$ cat src/rtl/ogege_pkg.sv
// ogege_pkg -- shared definitions for the VGA control register block.
//   Register indices on the CPU byte bus, STATUS/CTRL bit positions and
//   the bus handshake state type.
package ogege_pkg;

   // Register indices
   localparam logic [3:0] REG_FG_LO  = 4'h0;
   localparam logic [3:0] REG_FG_HI  = 4'h1;
   localparam logic [3:0] REG_BG_LO  = 4'h2;
   localparam logic [3:0] REG_BG_HI  = 4'h3;
   localparam logic [3:0] REG_STATUS = 4'h4;
   localparam logic [3:0] REG_LINE_LO = 4'h5;
   localparam logic [3:0] REG_LINE_HI = 4'h6;
   localparam logic [3:0] REG_CMP_LO = 4'h7;
   localparam logic [3:0] REG_CMP_HI = 4'h8;
   localparam logic [3:0] REG_FRM_LO = 4'h9;
   localparam logic [3:0] REG_FRM_HI = 4'hA;
   localparam logic [3:0] REG_CTRL   = 4'hB;

   // STATUS bit positions
   localparam int STAT_VBLANK = 0;
   localparam int STAT_FRAME  = 1;
   localparam int STAT_LINE   = 2;

   // CTRL bit positions
   localparam int CTRL_FRAME_IE = 0;
   localparam int CTRL_LINE_IE  = 1;

   // Bus handshake states
   typedef enum logic [1:0] {
      BUS_IDLE     = 2'd0,
      BUS_ACK      = 2'd1,
      BUS_WAIT_LOW = 2'd2
   } bus_state_t;

endpackage

$ cat src/rtl/vga_line_events.sv
// vga_line_events -- raster compare for the control register block.
//   Produces single-cycle event pulses while the raster sits on the last
//   visible column (hcount == H_ACTIVE-1).
// Ports:
//   hcount    in   HSZ  raster column
//   vcount    in   VSZ  raster line
//   cmp       in   9    line compare value
//   frame_evt out  1    last visible line reached
//   line_evt  out  1    compare line reached
module vga_line_events #(
   parameter int HSZ      = 10,
   parameter int VSZ      = 9,
   parameter int H_ACTIVE = 640,
   parameter int V_ACTIVE = 480
) (
   input  logic [HSZ-1:0] hcount,
   input  logic [VSZ-1:0] vcount,
   input  logic [8:0]     cmp,
   output logic           frame_evt,
   output logic           line_evt
);

   logic at_eol;
   logic cmp_visible;

   assign at_eol      = (32'(hcount) == 32'(H_ACTIVE - 1));
   // A compare value past the visible area must never match, even though
   // vcount does reach those values during vertical blanking.
   assign cmp_visible = (32'(cmp) < 32'(V_ACTIVE));

   assign frame_evt = at_eol && (32'(vcount) == 32'(V_ACTIVE - 1));
   assign line_evt  = at_eol && cmp_visible && (32'(vcount) == 32'(cmp));

endmodule

$ cat src/rtl/vga_ctrl_regs.sv
// vga_ctrl_regs -- CPU byte-bus register block for the VGA core.
//   Holds the foreground/background colors, raster status, a line-compare
//   event, a 16-bit frame counter and a level interrupt. Runs on pix_clk.
// Ports:
//   i_clk, i_rstn          pix clock, async active-low reset
//   i_cs, i_stb, i_we      chip select, level strobe, write enable
//   i_addr, i_data         register index and write data
//   o_data, o_data_ready   read data and access acknowledge
//   i_hcount, i_vcount     raster position from vga_core
//   o_fg_color, o_bg_color 12-bit colors
//   o_irq                  level interrupt
module vga_ctrl_regs
   import ogege_pkg::*;
#(
   parameter int          HSZ      = 10,
   parameter int          VSZ      = 9,
   parameter int          H_ACTIVE = 640,
   parameter int          V_ACTIVE = 480,
   parameter logic [11:0] FG_RST   = 12'hFFF,
   parameter logic [11:0] BG_RST   = 12'h000
) (
   input  logic           i_clk,
   input  logic           i_rstn,
   input  logic           i_cs,
   input  logic           i_stb,
   input  logic           i_we,
   input  logic [3:0]     i_addr,
   input  logic [7:0]     i_data,
   output logic [7:0]     o_data,
   output logic           o_data_ready,
   input  logic [HSZ-1:0] i_hcount,
   input  logic [VSZ-1:0] i_vcount,
   output logic [11:0]    o_fg_color,
   output logic [11:0]    o_bg_color,
   output logic           o_irq
);

   bus_state_t  state;
   logic        stb_q;
   logic        stb_edge;
   logic        access;
   logic        do_wr;
   logic        do_rd;
   logic        clr_status;
   logic        latch_frm;

   logic [11:0] fg;
   logic [11:0] bg;
   logic [8:0]  cmp;
   logic [1:0]  ctrl;
   logic        frame_st;
   logic        line_st;
   logic [15:0] frame_cnt;
   logic [7:0]  shadow;

   logic        frame_evt;
   logic        line_evt;
   logic        vblank;
   logic [15:0] line16;
   logic [7:0]  rd_data;

   vga_line_events #(
      .HSZ      (HSZ),
      .VSZ      (VSZ),
      .H_ACTIVE (H_ACTIVE),
      .V_ACTIVE (V_ACTIVE)
   ) u_events (
      .hcount    (i_hcount),
      .vcount    (i_vcount),
      .cmp       (cmp),
      .frame_evt (frame_evt),
      .line_evt  (line_evt)
   );

   // Only a rising strobe seen in IDLE starts an access; stb_q resets high so
   // a strobe already high at reset release is not mistaken for a new one.
   assign stb_edge   = i_stb & ~stb_q;
   assign access     = (state == BUS_IDLE) && stb_edge && i_cs;
   assign do_wr      = access & i_we;
   assign do_rd      = access & ~i_we;
   assign clr_status = do_rd && (i_addr == REG_STATUS);
   assign latch_frm  = do_rd && (i_addr == REG_FRM_LO);

   // Ready is qualified by the live strobe so it drops in the same cycle the
   // strobe falls, and falls asynchronously with the state on reset.
   assign o_data_ready = (state == BUS_ACK) && i_stb;

   assign vblank = (32'(i_vcount) >= 32'(V_ACTIVE));
   assign line16 = 16'(i_vcount);

   assign o_fg_color = fg;
   assign o_bg_color = bg;
   assign o_irq = (frame_st & ctrl[CTRL_FRAME_IE]) | (line_st & ctrl[CTRL_LINE_IE]);

   always_comb begin
      rd_data = '0;
      case (i_addr)
         REG_FG_LO:   rd_data = fg[7:0];
         REG_FG_HI:   rd_data = {4'b0, fg[11:8]};
         REG_BG_LO:   rd_data = bg[7:0];
         REG_BG_HI:   rd_data = {4'b0, bg[11:8]};
         REG_STATUS: begin
            rd_data[STAT_VBLANK] = vblank;
            rd_data[STAT_FRAME]  = frame_st;
            rd_data[STAT_LINE]   = line_st;
         end
         REG_LINE_LO: rd_data = line16[7:0];
         REG_LINE_HI: rd_data = line16[15:8];
         REG_CMP_LO:  rd_data = cmp[7:0];
         REG_CMP_HI:  rd_data = {7'b0, cmp[8]};
         REG_FRM_LO:  rd_data = frame_cnt[7:0];
         REG_FRM_HI:  rd_data = shadow;
         REG_CTRL:    rd_data = {6'b0, ctrl};
         default:     rd_data = '0;
      endcase
   end

   // Bus handshake: IDLE -> ACK -> WAIT_LOW -> IDLE
   always_ff @(posedge i_clk or negedge i_rstn) begin
      if (!i_rstn) begin
         state <= BUS_IDLE;
         stb_q <= 1'b1;
      end else begin
         stb_q <= i_stb;
         case (state)
            BUS_IDLE:     if (access) state <= BUS_ACK;
            BUS_ACK:      if (!i_stb) state <= BUS_WAIT_LOW;
            BUS_WAIT_LOW: state <= BUS_IDLE;
            default:      state <= BUS_IDLE;
         endcase
      end
   end

   // Register file, event stickies and frame counter
   always_ff @(posedge i_clk or negedge i_rstn) begin
      if (!i_rstn) begin
         fg        <= FG_RST;
         bg        <= BG_RST;
         cmp       <= '0;
         ctrl      <= '0;
         frame_st  <= 1'b0;
         line_st   <= 1'b0;
         frame_cnt <= '0;
         shadow    <= '0;
         o_data    <= '0;
      end else begin
         if (do_wr) begin
            case (i_addr)
               REG_FG_LO:  fg[7:0]  <= i_data;
               REG_FG_HI:  fg[11:8] <= i_data[3:0];
               REG_BG_LO:  bg[7:0]  <= i_data;
               REG_BG_HI:  bg[11:8] <= i_data[3:0];
               REG_CMP_LO: cmp[7:0] <= i_data;
               REG_CMP_HI: cmp[8]   <= i_data[0];
               REG_CTRL:   ctrl     <= i_data[1:0];
               default:    ;
            endcase
         end
         if (do_rd) o_data <= rd_data;
         // Reading FRM_LO freezes the high byte so a later FRM_HI read pairs
         // with it even if the counter carries in between.
         if (latch_frm) shadow <= frame_cnt[15:8];
         // An event arriving with a STATUS read clear keeps the bit set.
         frame_st <= frame_evt | (frame_st & ~clr_status);
         line_st  <= line_evt  | (line_st  & ~clr_status);
         if (frame_evt) frame_cnt <= frame_cnt + 16'd1;
      end
   end

endmodule

$ cat config.mk
export PLATFORM = asap7
export DESIGN_NAME = vga_ctrl_regs
export DESIGN_NICKNAME = d
export VERILOG_FILES = /design/src/rtl/ogege_pkg.sv /design/src/rtl/vga_line_events.sv /design/src/rtl/vga_ctrl_regs.sv
export SDC_FILE = /design/constraint.sdc
export NUM_CORES = 1
export LEC_CHECK = 0
export BUFFER_PORTS_ARGS = -buffer_cell BUFx2_ASAP7_75t_R
export CORE_MARGIN = 1
export CORE_UTILIZATION = 55
export CORNER = BC
export DETAILED_ROUTE_END_ITERATION = 16
export PLACE_DENSITY = 0.77
export SETUP_SLACK_MARGIN = 20.0
export SYNTH_ARGS = -nofsm -noshare
export SYNTH_HDL_FRONTEND = slang
export SYNTH_SLANG_ARGS = --single-unit
$ cat constraint.sdc
# times in ps, capacitances in fF
create_clock -name i_clk -period 480 [get_ports i_clk]
set_input_delay 72 -clock i_clk [delete_from_list [all_inputs] [get_ports i_clk]]
set_output_delay 72 -clock i_clk [all_outputs]
set_load 1 [all_outputs]
$ cat asap7_excerpts/config.mk
# From asap7/config.mk (excerpt)
# A value set with ?= is a default, which the design's own settings replace.
export DONT_USE_CELLS          = *x1p*_ASAP7* *xp*_ASAP7*
export DONT_USE_CELLS          += SDF* ICG*
export IO_PLACER_H             ?= M4
export IO_PLACER_V             ?= M5
export PLACE_DENSITY ?= 0.60
export MIN_ROUTING_LAYER       ?= M2
export MIN_CLK_ROUTING_LAYER   ?= M4
export MAX_ROUTING_LAYER       ?= M7
$ cat asap7_excerpts/tech.lef
# From asap7/lef/asap7_tech_1x_201209.lef (excerpt)
LAYER M1
  TYPE ROUTING ;
  DIRECTION VERTICAL ;
  PITCH 0.036 ;
  WIDTH 0.018 ;
END M1
LAYER M2
  TYPE ROUTING ;
  DIRECTION HORIZONTAL ;
  WIDTH 0.018 ;
  PITCH 0.045 0.036 ;
END M2
LAYER M3
  TYPE ROUTING ;
  DIRECTION VERTICAL ;
  PITCH 0.036 ;
  WIDTH 0.018 ;
END M3
LAYER M4
  TYPE ROUTING ;
  DIRECTION HORIZONTAL ;
  PITCH 0.048 ;
  WIDTH 0.024 ;
END M4
LAYER M5
  TYPE ROUTING ;
  DIRECTION VERTICAL ;
  PITCH 0.048 ;
  WIDTH 0.024 ;
END M5
LAYER M6
  TYPE ROUTING ;
  DIRECTION HORIZONTAL ;
  PITCH 0.064 ;
  WIDTH 0.032 ;
END M6
LAYER M7
  TYPE ROUTING ;
  DIRECTION VERTICAL ;
  PITCH 0.064 ;
  WIDTH 0.032 ;
  TYPE ROUTING ;
  DIRECTION VERTICAL ;
END M7
# From asap7/lef/asap7sc7p5t_28_R_1x_220121a.lef (excerpt)
SITE asap7sc7p5t
  CLASS CORE ;
  SIZE 0.054 BY 0.270 ;
END asap7sc7p5t
$ cat asap7_excerpts/setRC.tcl
# From asap7/setRC.tcl (excerpt)
# kohm/um and fF/um, for estimates until the routed wires are extracted.
set_layer_rc -layer M2 -resistance 4.62311E-02 -capacitance 1.84542E-01
set_layer_rc -layer M3 -resistance 3.63251E-02 -capacitance 1.53955E-01
set_layer_rc -layer M4 -resistance 2.03083E-02 -capacitance 1.89434E-01
set_layer_rc -layer M5 -resistance 1.93005E-02 -capacitance 1.71593E-01
set_layer_rc -layer M6 -resistance 1.18619E-02 -capacitance 1.76146E-01
set_layer_rc -layer M7 -resistance 1.25311E-02 -capacitance 1.47030E-01
set_wire_rc -signal -resistance 3.23151E-02 -capacitance 1.73323E-01
set_wire_rc -clock -resistance 5.13971E-02 -capacitance 1.44549E-01
$ cat asap7_excerpts/cells.lib
/* Excerpt of the cell library that the flow read, with its values unchanged. Cells: for some kinds
   of gate, the type with the most instances after synthesis of run 1. Some cells of the worst setup
   path after layout of run 1 are included. Some of that path's arcs have their delay table, with
   only the index points near the path's slews and loads. Where several tables fit an arc's edges,
   the slowest sets its delay; tables that set no delay on this path are left out. The other tables
   are samples, cut to their first index points. All files have the units and conditions of the
   first. Everything else is left out. */
/* asap7/lib/NLDM/asap7sc7p5t_INVBUF_RVT_FF_nldm_220122.lib.gz */
library (asap7sc7p5t_INVBUF_RVT_FF_nldm_211120) {
  delay_model : table_lookup;
  capacitive_load_unit (1,ff);
  leakage_power_unit : "1pW";
  time_unit : "1ps";
  voltage_unit : "1V";
  input_threshold_pct_fall : 50;
  input_threshold_pct_rise : 50;
  nom_temperature : 0;
  nom_voltage : 0.77;
  output_threshold_pct_fall : 50;
  output_threshold_pct_rise : 50;
  slew_lower_threshold_pct_fall : 10;
  slew_lower_threshold_pct_rise : 10;
  slew_upper_threshold_pct_fall : 90;
  slew_upper_threshold_pct_rise : 90;
  operating_conditions (PVT_0P77V_0C) {
    process : 1;
    temperature : 0;
    voltage : 0.77;
  }
  lu_table_template (delay_template_7x7_x1) {
    variable_1 : input_net_transition;
    variable_2 : total_output_net_capacitance;
  }
  cell (BUFx2_ASAP7_75t_R) {
    area : 0.0729;
    pin (Y) {
      direction : output;
      function : "A";
      timing () {
        related_pin : "A";
        timing_sense : positive_unate;
        timing_type : combinational;
        cell_fall (delay_template_7x7_x1) {
          index_1 ("5, 10");
          index_2 ("11.52, 23.04");
          values ( \
            "26.363, 39.8217", \
            "27.9712, 41.4448" \
          );
        }
      }
    }
    pin (A) {
      direction : input;
      capacitance : 0.577042;
    }
  }
  cell (INVx1_ASAP7_75t_R) {
    area : 0.04374;
    leakage_power () {
      value : 32.6162;
    }
    pin (Y) {
      direction : output;
      function : "!A";
      timing () {
        related_pin : "A";
        timing_sense : negative_unate;
        timing_type : combinational;
        cell_rise (delay_template_7x7_x1) {
          index_1 ("40, 80, 160");
          index_2 ("2.88, 5.76");
          values ( \
            "21.4407, 30.6086", \
            "28.861, 41.2033", \
            "39.0587, 55.8996" \
          );
        }
      }
    }
    pin (A) {
      direction : input;
      capacitance : 0.683716;
    }
  }
}
/* asap7/lib/NLDM/asap7sc7p5t_OA_RVT_FF_nldm_211120.lib.gz */
library (asap7sc7p5t_OA_RVT_FF_nldm_211120) {
  lu_table_template (delay_template_7x7_x1) {
    variable_1 : input_net_transition;
    variable_2 : total_output_net_capacitance;
  }
  cell (OA21x2_ASAP7_75t_R) {
    area : 0.10206;
    leakage_power () {
      value : 118.393;
    }
    pin (Y) {
      direction : output;
      function : "(A1 * B) + (A2 * B)";
      timing () {
        related_pin : "B";
        timing_sense : positive_unate;
        timing_type : combinational;
        when : "(A1 * !A2)";
        cell_rise (delay_template_7x7_x1) {
          index_1 ("10, 20");
          index_2 ("1.44, 2.88, 5.76");
          values ( \
            "17.1387, 19.688, 24.067", \
            "18.9316, 21.4773, 25.8598" \
          );
        }
      }
    }
    pin (A1) {
      direction : input;
      capacitance : 0.618357;
    }
    pin (A2) {
      direction : input;
      capacitance : 0.64849;
    }
    pin (B) {
      direction : input;
      capacitance : 0.636321;
    }
  }
}
/* asap7/lib/NLDM/asap7sc7p5t_SIMPLE_RVT_FF_nldm_211120.lib.gz */
library (asap7sc7p5t_SIMPLE_RVT_FF_nldm_250407) {
  lu_table_template (delay_template_7x7) {
    variable_1 : input_net_transition;
    variable_2 : total_output_net_capacitance;
  }
  cell (AND4x1_ASAP7_75t_R) {
    area : 0.10206;
    pin (Y) {
      direction : output;
      function : "(A * B * C * D)";
      timing () {
        related_pin : "A";
        timing_sense : positive_unate;
        timing_type : combinational;
        cell_rise (delay_template_7x7) {
          index_1 ("40, 80, 160");
          index_2 ("2.88, 5.76, 11.52, 23.04");
          values ( \
            "34.4487, 42.9974, 58.6001, 88.9564", \
            "39.8546, 48.3928, 64.3509, 94.8272", \
            "48.04, 56.4887, 72.2056, 102.867" \
          );
        }
      }
    }
    pin (A) {
      direction : input;
      capacitance : 0.65759;
    }
    pin (B) {
      direction : input;
      capacitance : 0.613859;
    }
    pin (C) {
      direction : input;
      capacitance : 0.612111;
    }
    pin (D) {
      direction : input;
      capacitance : 0.630056;
    }
  }
  cell (NAND2x1_ASAP7_75t_R) {
    area : 0.08748;
    cell_leakage_power : 73.0228;
    leakage_power () {
      value : 73.0228;
    }
    pin (Y) {
      direction : output;
      function : "(!A) + (!B)";
      timing () {
        related_pin : "B";
        timing_sense : negative_unate;
        timing_type : combinational;
        cell_rise (delay_template_7x7) {
          index_1 ("40, 80");
          index_2 ("0.72, 1.44");
          values ( \
            "13.3297, 16.99", \
            "18.2496, 23.0692" \
          );
        }
        cell_fall (delay_template_7x7) {
          index_1 ("40, 80, 160");
          index_2 ("5.76, 11.52");
          values ( \
            "25.3686, 37.7962", \
            "32.2384, 48.427", \
            "40.2937, 61.8858" \
          );
        }
      }
    }
    pin (A) {
      direction : input;
      capacitance : 1.07898;
    }
    pin (B) {
      direction : input;
      capacitance : 1.08055;
    }
  }
}
/* asap7/lib/NLDM/asap7sc7p5t_SEQ_RVT_FF_nldm_220123.lib */
library (asap7sc7p5t_SEQ_RVT_FF_nldm_220123) {
  power_lut_template (passive_power_template_7x1) {
    variable_1 : input_transition_time;
  }
  cell (DFFASRHQNx1_ASAP7_75t_R) {
    area : 0.37908;
    leakage_power () {
      value : 190.671;
    }
    pin (QN) {
      direction : output;
      function : "IQN";
    }
    pin (CLK) {
      direction : input;
      capacitance : 0.503152;
      internal_power () {
        when : "(!D * !RESETN * !SETN * !QN)";
        rise_power (passive_power_template_7x1) {
          index_1 ("5, 10, 20");
          values ( \
            "0.3345, 0.32966, 0.324972" \
          );
        }
      }
    }
    pin (D) {
      direction : input;
      capacitance : 0.623429;
    }
    pin (RESETN) {
      direction : input;
      capacitance : 0.802909;
    }
    pin (SETN) {
      direction : input;
      capacitance : 1.16446;
    }
    ff (IQN,IQNN) {
      clear : "!SETN";
      clocked_on : "CLK";
      next_state : "!D";
      preset : "!RESETN";
    }
  }
}
Yosys cells after proc, flatten, opt, wreduce, memory -nomap -nowiden:

Index checks and enable logic that the tools add are counted.

* add/sub/neg operators: 1
* magnitude comparators: 2
* eq/ne operators: 17
* muxes and demuxes: 5
* bitwise gates (word level): 13
* reduce and logical (&&, ||, !) cells: 18

Operator list (number)
* $pmux W5 S8: 1
* $pmux W3 S12: 1
* $add A16 B1 Y16 const B: 1
* $eq A4 B3 Y1 const B: 4
* $eq A4 B4 Y1 const B: 4
* $reduce_and A2 Y1: 8
* $eq A10 B10 Y1 const B: 1
* $eq A9 B9 Y1: 1
* $eq A9 B9 Y1 const B: 1
* $ge A9 B9 Y1 const B: 1
* $lt A9 B9 Y1 const B: 1
* $eq A4 B2 Y1 const B: 2
* $logic_and A1 B1 Y1: 8
* $and A1 B1 Y1: 7
* $eq A4 B1 Y1 const B: 1
* $logic_not A4 Y1: 1
* $mux W2: 2
* $ne A2 B2 Y1 const B: 2
* $pmux W2 S2: 1
* $not A1 Y1: 3
* $or A1 B1 Y1: 3
* $eq A2 B1 Y1 const B: 1
* $logic_not A2 Y1: 1

* flip-flop bits (word level): 72
* input port bits: 36
* output and inout bits: 34
* logic and storage cells: 70

Longest topological paths before layout:

Gate-level depths: netlist of run 1.

* depth after elaboration: 9
* depth in mapped cells: 9
* depth with buffers taken out: 5

Modules after synthesis:

Synthesis of run 1 repeated with hierarchy kept, for this count alone.

* cell total of the unflattened synthesis: 396
* area total of the unflattened synthesis: 57.781 um^2

By module, submodules not included
* vga_ctrl_regs: instances 1, cells each 374, area an instance 55.112 um^2, sequential area each 27.294 um^2
* vga_line_events: instances 1, cells each 22, area an instance 2.668 um^2, sequential area each 0.000 um^2

Least setup slack after synthesis of run 1:

OpenSTA, ideal clock, no wires.

* path kind: input to register
* from: input port i_addr[1]
* to: register fg[6] (netlist: o_fg_color[6])
* setup time: 14.6 ps
* data arrival time: 212.0 ps
* data required time: 465.4 ps
* slack: 253.4 ps
* stages on the path: 9
* buffers on the path: 4
* cell sequence: BUFx6f > OR2x2 > OR3x1 > BUFx6f > OR2x2 > BUFx6f > BUFx12f > NAND2x1 > OA21x2

* longest elaborated chain between the ends: 2

RTL lines
* start, declared: line vga_ctrl_regs.sv:27 `input logic [3:0] i_addr,`
* $logic_not A4 Y1: line vga_ctrl_regs.sv:148 `case (i_addr)`
* $reduce_and A2 Y1 (no source line)
* end signal, assigned: line vga_ctrl_regs.sv:149 `REG_FG_LO: fg[7:0] <= i_data;`
* end, declared: line vga_ctrl_regs.sv:47 `logic [11:0] fg;`

Every way passes these cells.
A chain may end at the register's enable or synchronous reset.

Worst setup path in the final report of run 1:

* from: input port i_addr[2]
* to: register shadow[6]

* longest elaborated chain between the ends: 2

RTL lines
* $eq A4 B4 Y1: line vga_ctrl_regs.sv:82 `assign latch_frm = do_rd && (i_addr == REG_FRM_LO);`
* $logic_and A1 B1 Y1: line vga_ctrl_regs.sv:82
* end signal, assigned: line vga_ctrl_regs.sv:162 `if (latch_frm) shadow <= frame_cnt[15:8];`
* end, declared: line vga_ctrl_regs.sv:54 `logic [7:0] shadow;`

Every way passes these cells.

Cells and area after synthesis of run 1, for the excerpt's cell types:

Cells by type
* DFFASRHQNx1: number 72, area of all instances 27.294 um^2
* INVx1: number 45, area of all instances 1.968 um^2
* NAND2x1: number 33, area of all instances 2.887 um^2
* OA21x2: number 27, area of all instances 2.756 um^2
* AND4x1: number 9, area of all instances 0.919 um^2
* BUFx2: number 6, area of all instances 0.437 um^2
* other types (31): number 198, area of all instances 21.885 um^2
* total: number 390, area of all instances 58.145 um^2

Cell delays on the worst setup path of the routed design of run 1:

Extracted parasitics: loads include the wires, and delays are computed at the effective capacitance, not at the whole load.

* path kind: input to register
* input arrival: 72.0 ps

Arcs
* BUFx2: pins A -> Y, edge in and out fall -> fall, input wire delay 0.1 ps, input transition 0.2 ps, load capacitance 16.37 fF, arc delay 28.7 ps, output arrival 100.8 ps
* INVx1: pins A -> Y, edge in and out fall -> rise, input wire delay 3.5 ps, input transition 48.3 ps, load capacitance 5.43 fF, arc delay 31.5 ps, output arrival 135.8 ps
* AND4x1: pins A -> Y, edge in and out rise -> rise, input wire delay 0.3 ps, input transition 42.7 ps, load capacitance 8.21 fF, arc delay 49.4 ps, output arrival 185.5 ps
* NAND2x1: pins B -> Y, edge in and out rise -> fall, input wire delay 1.0 ps, input transition 56.3 ps, load capacitance 10.45 fF, arc delay 38.6 ps, output arrival 225.1 ps
* NAND2x1: pins B -> Y, edge in and out fall -> rise, input wire delay 1.6 ps, input transition 61.8 ps, load capacitance 0.70 fF, arc delay 15.9 ps, output arrival 242.5 ps
* OA21x2: pins B -> Y, edge in and out rise -> rise, input wire delay 0.1 ps, input transition 17.2 ps, load capacitance 0.74 fF, arc delay 17.2 ps, output arrival 259.8 ps

* data arrival time: 259.8 ps
* data required time: 512.9 ps
* slack: 253.1 ps

==> out/results.tsv, run 1 <==
metric	value	unit
Routed Antenna Nets	0	
Placer Congestion	0.600	
ratio of cells with drive above 1 in the final layout	30.4	%
status	completed	
chip width	12.3	um
most used flip-flop cell after synthesis	DFFASRHQNx1	
final instance area	67.9	um2
WL M2	455	um
R2R cell count	5	
Setup Viol. Count Final	0	
Synth area leader	DFFASRHQNx1	
Crit path max-delay family	simple AND/OR/NAND/NOR gates	
placed cell count	585	
Slew HR	52.4	%
fin util	66.6	%
Max Root-Sink Buffers	2	
drc violations	0	
crit share post-route	47.3	%
Worst-Skew Late Latency	46	ps
global-route usage over all layers	10.3	%
post-synthesis sequential area ratio	46.9	%
final net count	558	
global route overflow	0	
overall power	0.479	mW
cts hold-fix bufs	0	
postcts setup bufs	0	
combinational power share	21.9	%
final slew viol count	0	
crit path time final	227	ps
non-filler cells in the finished layout	600	
CP Cell Sequence	BUFx2 -> INVx1 -> AND4x1 -> NAND2x1 -> NAND2x1 -> OA21x2	
Mapped Avg Cell Area	0.149	um2
CP max FO	19	
Sw Ratio	30.3	%
Starting Density	57.0	%
sequential cell fraction of total power	49.5	%
final WL	1.23	mm
cts repair resizes	0	
total core area	102	um2
Syn Inst Count	390	
cell internal pwr	0.334	mW
number of distinct library cells after synthesis	37	
num rows	37	
Post-synth ARST share	100	%
M4 routed WL	133	um
Worst Setup End Kind	register	
clk_skew	4.02	ps
via count	4277	
CP Depth	6	
root buf cell	BUFx2	
Reg2Reg Launch Point	state[1]	
vias in the first global route	3855	
Die Y-Extent	12.3	um
Layout area overhead	16.7	%
setup TNS	0	ps
worst slew pin tran	152	ps
top-area cell type share of the netlist area	46.9	%
Seq cells post-synth	72	
Mapped Area	58.1	um2
yosys warns	1	
DP HPWL	945	um
Avg WL per Cell	2.04	um
I/O pins	70	
cts bufs inserted	9	
ANT cells	0	
Die Area	151	um2
worst min-delay path class	input pin to register	
CTS tree	built	
WHS Path Cells	1	
max cap viols	0	
Crit path required time	513	ps
M3 wire len	589	um
CTS clock-pin slew for the worst setup and hold paths	23	ps
Crit Path Class	input pin to register	
RSZ-0062 raised after global routing	no	
CP peak stage delay	49	ps
top cells by area, synth	DFFASRHQNx1 (47%), NAND2x1 (5.0%), OA21x2 (4.7%)	
NetSw	0.145	mW
Power Density	7060	nW/um2
critical path's most frequent cell	NAND2x1	
WP data arrival	260	ps
pin count of the biggest net entering global routing	38	
initial DRC count	73	
htree depth	3	
Hold Path End	stb_q	
final hold vios	0	
DRT Pass-1 Iters	4	
startpoint type of the worst setup path	input pin	
Buf/Inv on CP	2	
Clock power frac	28.6	%
Pleak	37.3	nW
reg-to-reg slack, setup	257	ps
slowest CP cell	AND4x1	
Reg-to-Reg End	o_fg_color[10]	
min-delay src	i_stb	
vias per std cell	7.13	
first-pass GRT wire length	1.96	mm
maximum clock rate	4410	MHz
dpl cell area	66.5	um2
IO Port Bufs	69	
Worst VDD drop	2.26	mV
Clock Sink Count	72	
worst reg2reg max path, stage by stage (launching register included):
cell and delay [ps]:
DFFASRHQNx1 52, AND5x1 45, NAND2x2 21, OR5x1 58
NAND2x1 17, OA21x2 17
worst max path at each step:
stage,start,to,slack (ps)
floorplan,i_addr[1],o_fg_color[6],253
global placement,i_addr[2],shadow[6],216
detailed placement,i_addr[2],shadow[6],211
CTS,state[1],o_fg_color[10],260
global route,state[1],o_fg_color[10],252
finish,i_addr[2],shadow[6],253
registers in the layout, indices dropped and copies added (netlist names):
name / cells
o_data: 8
state: 2
line_st: 1
shadow: 8
o_bg_color: 12
frame_cnt: 16
o_fg_color: 12
frame_st: 1
stb_q: 1
ctrl: 2
cmp: 9
placed cells by master, fill, tap and decap left out, drive strengths merged:
master	n
AO22	2
NOR2	27
INV	48
OA222	3
AND3	14
OA33	2
BUF	83
AND2	7
XNOR2	6
OA211	2
AO32	3
AND4	9
OR4	12
OAI22	7
AO21	25
AND5	7
XOR2	15
OR5	6
OAI21	2
OA21	27
DFFASRHQN	72
OR2	5
TIEHI	72
NAND2	34
OR3	16
NAND3	2
OA22	5
AOI22	2
AOI21	11
layer usage:
layer  global-route usage, %  share of wire, %  vias up
M1                         -                 -     1538
M2                      24.9                37     2380
M3                      19.4                48      311
M4                      2.74                11       48
M5                      3.68               3.8        0
M6                         0                 0        0
M7                         0                 0        -
metrics by stage:
stage | worst slack [ps] | hold slack (ps)
global placement | 216 | 39.5
CTS | 260 | 24.9
finish | 253 | 26.7
floorplan | 253 | 37.2
detailed placement | 211 | 39.2
global route | 252 | 22.4
synth_stat cells, drive strengths merged, types with 3 or more instances:
cell	n
OR4	12
AND5	7
BUF	20
AND4	9
INV	46
NOR2	27
OA22	5
DFFASRHQN	72
OA222	3
OAI22	7
AND2	7
OR3	16
AND3	14
XOR2	15
OR2	5
OR5	6
AOI21	11
AO21	25
XNOR2	6
NAND2	34
AO32	3
OA21	27
area by class of cell:
| class | count | area, um2 |
|---|---|---|
| clock inverter | 2 | 0.146 |
| clock buffer | 13 | 1.27 |
| inverter | 46 | 2.03 |
| tie | 72 | 3.15 |
| timing repair buffer | 70 | 5.12 |
| tap | 74 | 2.16 |
| multi-input combinational | 251 | 26.7 |
| fill | 567 | 34.1 |
| sequential | 72 | 27.3 |
logic make-up after synthesis:
family,after synthesis,share of synthesized area (%)
xor+xnor,21,5.82
buf+inv,66,7.05
compound gates,91,17.5
simple gates,139,22.6
flops,72,46.9
other cells,1,0.0752
power by group through the flow:
stage          logic (mW)  registers (mW)  clock network [mW]
3_3_place_gp        0.104           0.243                   0
6_report            0.105           0.237               0.137
2_1_floorplan      0.0720           0.240                   0
5_1_grt             0.111           0.238               0.146
4_1_cts             0.105           0.237               0.138
3_5_place_dp        0.105           0.243                   0
Power figures use the tool's default switching activity.
==> inputs of run 2 (changes only) <==
Clock period 480 ps to 215 ps, I/O delays scaled along.
==> out/results.tsv, run 2 (synthesized netlist as in run 1, its figures left out) <==
metric	value	unit
RSZ-0062 raised after global routing	yes	
CTS clock-pin slew for the worst setup and hold paths	26	ps
Placer Congestion	0.582	
M3 wire len	615	um
placed cell count	606	
I/O pins	70	
Avg WL per Cell	2.00	um
Max Root-Sink Buffers	2	
drc violations	0	
first-pass GRT wire length	2.02	mm
cts bufs inserted	9	
chip width	12.3	um
Die Y-Extent	12.3	um
worst slew pin tran	133	ps
maximum clock rate	5160	MHz
clk_skew	4.55	ps
final hold vios	0	
CP Launch Point	stb_q	
max cap viols	0	
final slew viol count	0	
total core area	102	um2
Clock Sink Count	72	
commonest non-fill, non-tap cell in the layout	BUFx2	
WL M2	436	um
startpoint type of the worst setup path	register	
Hold Path End	o_bg_color[1]	
Layout area overhead	22.6	%
global route overflow	0	
top routing layer in use	M5	
global-route usage over all layers	10.5	%
Worst Setup End Kind	register	
fin util	69.9	%
Pleak	40.9	nW
Reg-to-Reg End	o_fg_color[11]	
WHS Path Cells	2	
Power Density	15100	nW/um2
root buf cell	BUFx2	
crit path time final	194	ps
Largest Register	frame_cnt	
ANT cells	0	
M4 routed WL	167	um
IO Port Bufs	69	
worst min-delay path class	input pin to register	
crit share post-route	90.2	%
initial DRC count	112	
pin count of the biggest net entering global routing	33	
worst hold slack	3.29	ps
DRT Pass-1 Iters	3	
Routed Antenna Nets	0	
htree depth	3	
vias per std cell	6.94	
Reg2Reg Launch Point	stb_q	
overall power	1.08	mW
Slew HR	58.6	%
non-filler cells in the finished layout	636	
min-delay src	i_data[1]	
num rows	37	
Crit path required time	249	ps
Worst VDD drop	4.12	mV
Sw Ratio	30.9	%
status	completed	
CTS tree	built	
Setup Viol. Count Final	0	
Starting Density	57.0	%
combinational power share	22.9	%
via count	4413	
max reg flops	16	
sequential cell fraction of total power	49.2	%
Clock power frac	27.9	%
Final WS setup	21.2	ps
Crit Path Class	register to register	
NetSw	0.333	mW
R2R cell count	5	
WP data arrival	228	ps
vias in the first global route	4078	
Worst-Skew Late Latency	48	ps
setup TNS	0	ps
ratio of cells with drive above 1 in the final layout	35.4	%
DP HPWL	985	um
final instance area	71.3	um2
DP Worst Slack	9.61	ps
dpl cell area	68.5	um2
final net count	594	
cell internal pwr	0.744	mW
CP max FO	8	
reg-to-reg slack, setup	21	ps
Die Area	151	um2
most frequent cells in the layout	BUFx2 (89), DFFASRHQNx1 (72), TIEHIx1 (72)	
final WL	1.27	mm
[run 2: power groups by stage]
stage	Combinational, mW	Sequential [mW]	Clock (mW)
finish	0.247	0.530	0.300
global route	0.258	0.533	0.315
CTS	0.244	0.530	0.300
detailed placement	0.240	0.544	0
global placement	0.238	0.544	0
floorplan	0.161	0.536	0
[run 2: critical path, stage by stage (launching register included)]
cell and delay (ps):
DFFASRHQNx1 48, AND5x2 38, NAND2x2 13, OR5x2 47, NAND2x1 12, OA21x2 17
[run 2: repair_timing]
item / in CTS / in global routing
setup buffers: 2 / 4
setup endpoints to repair: 7 / 8
pin swaps: 0 / 4
hold buffers: 6 / 3
resized for setup: 1 / 2
endpoints found under the hold margin: 14 / 7
[run 2: worst max-delay path by stage]
stage                                 to  slack (ps)  depth (start not counted)
after floorplan            frame_cnt[15]          20                          5
after global placement      frame_cnt[8]          13                          6
after detailed placement    frame_cnt[8]          10                          6
after CTS                 o_fg_color[11]          20                          5
after global routing       o_fg_color[9]          18                          5
final                     o_fg_color[11]          21                          5
[run 2: area by class of cell]
| class | count | area [um2] |
|---|---|---|
| Fill cell | 565 | 30.7 |
| Clock buffer | 13 | 1.21 |
| Clock inverter | 2 | 0.160 |
| Sequential cell | 72 | 27.3 |
| Inverter | 46 | 2.03 |
| Multi-Input combinational cell | 251 | 27.1 |
| Tie cell | 72 | 3.15 |
| Tap cell | 74 | 2.16 |
| Timing Repair Buffer | 106 | 8.19 |
[run 2: layer usage]
layer / up-vias / track usage (%)
M7: - / 0
M6: 0 / 0
M5: 0 / 3.96
M4: 59 / 3.19
M3: 368 / 20.5
M2: 2376 / 24.2
M1: 1610 / -
==> inputs of run 3 (changes only) <==
Settings changed: CTS_CLUSTER_DIAMETER set to 40, MAX_ROUTING_LAYER set to M5.
==> out/results.tsv, run 3 (synthesized netlist as in run 1, its figures left out) <==
metric	value	unit
htree depth	3	
dpl cell area	68.5	um2
Slew HR	61.0	%
M4 routed WL	149	um
Largest Register	frame_cnt	
worst hold slack	4.36	ps
NetSw	0.332	mW
Clock power frac	27.8	%
CTS tree	built	
IO Port Bufs	69	
slowest CP cell	DFFASRHQNx1	
Crit Path Class	register to register	
final hold vios	0	
Crit path max-delay family	simple AND/OR/NAND/NOR gates	
max cap viols	0	
WP data arrival	225	ps
vias in the first global route	4080	
total core area	102	um2
Final WS setup	23.8	ps
sequential cell fraction of total power	49.3	%
final net count	596	
RSZ-0062 raised after global routing	yes	
vias per std cell	6.95	
Die Area	151	um2
CTS clock-pin slew for the worst setup and hold paths	26	ps
Max Root-Sink Buffers	2	
DP HPWL	984	um
initial DRC count	112	
clk_skew	3.91	ps
crit path time final	191	ps
maximum clock rate	5230	MHz
drc violations	0	
Starting Density	57.0	%
Routed Antenna Nets	0	
Die Y-Extent	12.3	um
worst min-delay path class	input pin to register	
cell internal pwr	0.744	mW
startpoint type of the worst setup path	register	
Pleak	41.0	nW
root buf cell	BUFx2	
global route overflow	0	
I/O pins	70	
CP peak stage delay	49	ps
via count	4431	
commonest non-fill, non-tap cell in the layout	BUFx2	
cts bufs inserted	9	
Worst-Skew Late Latency	47	ps
Placer Congestion	0.644	
overall power	1.08	mW
Setup Viol. Count Final	0	
Avg WL per Cell	2.00	um
Worst VDD drop	5.02	mV
most frequent cells in the layout	BUFx2 (90), DFFASRHQNx1 (72), TIEHIx1 (72)	
combinational power share	23.0	%
pin count of the biggest net entering global routing	33	
Buf/Inv on CP	0	
worst slew pin tran	125	ps
num rows	37	
chip width	12.3	um
CP Cell Sequence	OR3x1 -> NOR2x1 -> NAND3x1 -> OR5x1 -> XOR2x2	
Worst Setup End Kind	register	
ratio of cells with drive above 1 in the final layout	35.5	%
ANT cells	0	
global-route usage over all layers	13.9	%
crit share post-route	88.9	%
Layout area overhead	22.6	%
DP Worst Slack	9.37	ps
status	completed	
first-pass GRT wire length	2.04	mm
DRT Pass-1 Iters	4	
setup TNS	0	ps
M3 wire len	615	um
Power Density	15100	nW/um2
CP max FO	8	
final slew viol count	0	
max reg flops	16	
final instance area	71.3	um2
Sw Ratio	30.8	%
min-delay src	i_data[1]	
WL M2	461	um
CP Launch Point	frame_cnt[2]	
final WL	1.28	mm
Reg2Reg Launch Point	frame_cnt[2]	
Clock Sink Count	72	
Crit path required time	249	ps
==> run 3: power by group through the flow <==
stage	combinational [mW]	sequential, mW	clock, mW
after floorplan	0.161	0.536	0
after global placement	0.238	0.544	0
after detailed placement	0.241	0.544	0
after CTS	0.245	0.530	0.300
after global routing	0.259	0.533	0.318
final	0.247	0.530	0.299
==> run 3: metrics by stage <==
stage                     cells  util, %
after floorplan             461        -
after global placement      606     67.2
after detailed placement    606     67.2
after CTS                   628     69.1
after global routing        638     69.9
final                       638     69.9
==> run 3: cell type report <==
type	count	area [um2]
multi-input cells	251	27.0
tie cells	72	3.15
inverters	46	2.03
flip-flops and latches	72	27.3
clock inverters	2	0.160
well taps	74	2.16
clock buffers	13	1.21
repair buffers	108	8.35
fillers	544	30.6
==> run 3: path summary, 6_finish.rpt <==
check	to	slack [ps]	depth (start not counted)
setup / recovery	frame_cnt[13]	24	5
hold / removal	cmp[1]	4	2
setup reg to reg	frame_cnt[13]	24	5
hold reg to reg	o_data[1]	39	1
max in group asynchronous	shadow[7]	129	3
min in group asynchronous	o_bg_color[8]	10	2
==> run 3: layer usage <==
| metal | vias up | share of wire, % | global-route usage, % |
|---|---|---|---|
| M1 | 1614 | - | - |
| M2 | 2414 | 36 | 25.7 |
| M3 | 350 | 48 | 20.5 |
| M4 | 53 | 12 | 2.42 |
| M5 | 0 | 4.0 | 3.96 |
| M6 | 0 | 0 | - |
| M7 | - | 0 | - |
==> run 3: repair_timing <==
action	in CTS	in global routing
endpoints found under the setup margin	5	8
pin swaps	0	2
gates cloned	0	0
endpoints found under the hold margin	14	9
setup buffers	1	6
resized for setup	1	1
hold buffers	6	4
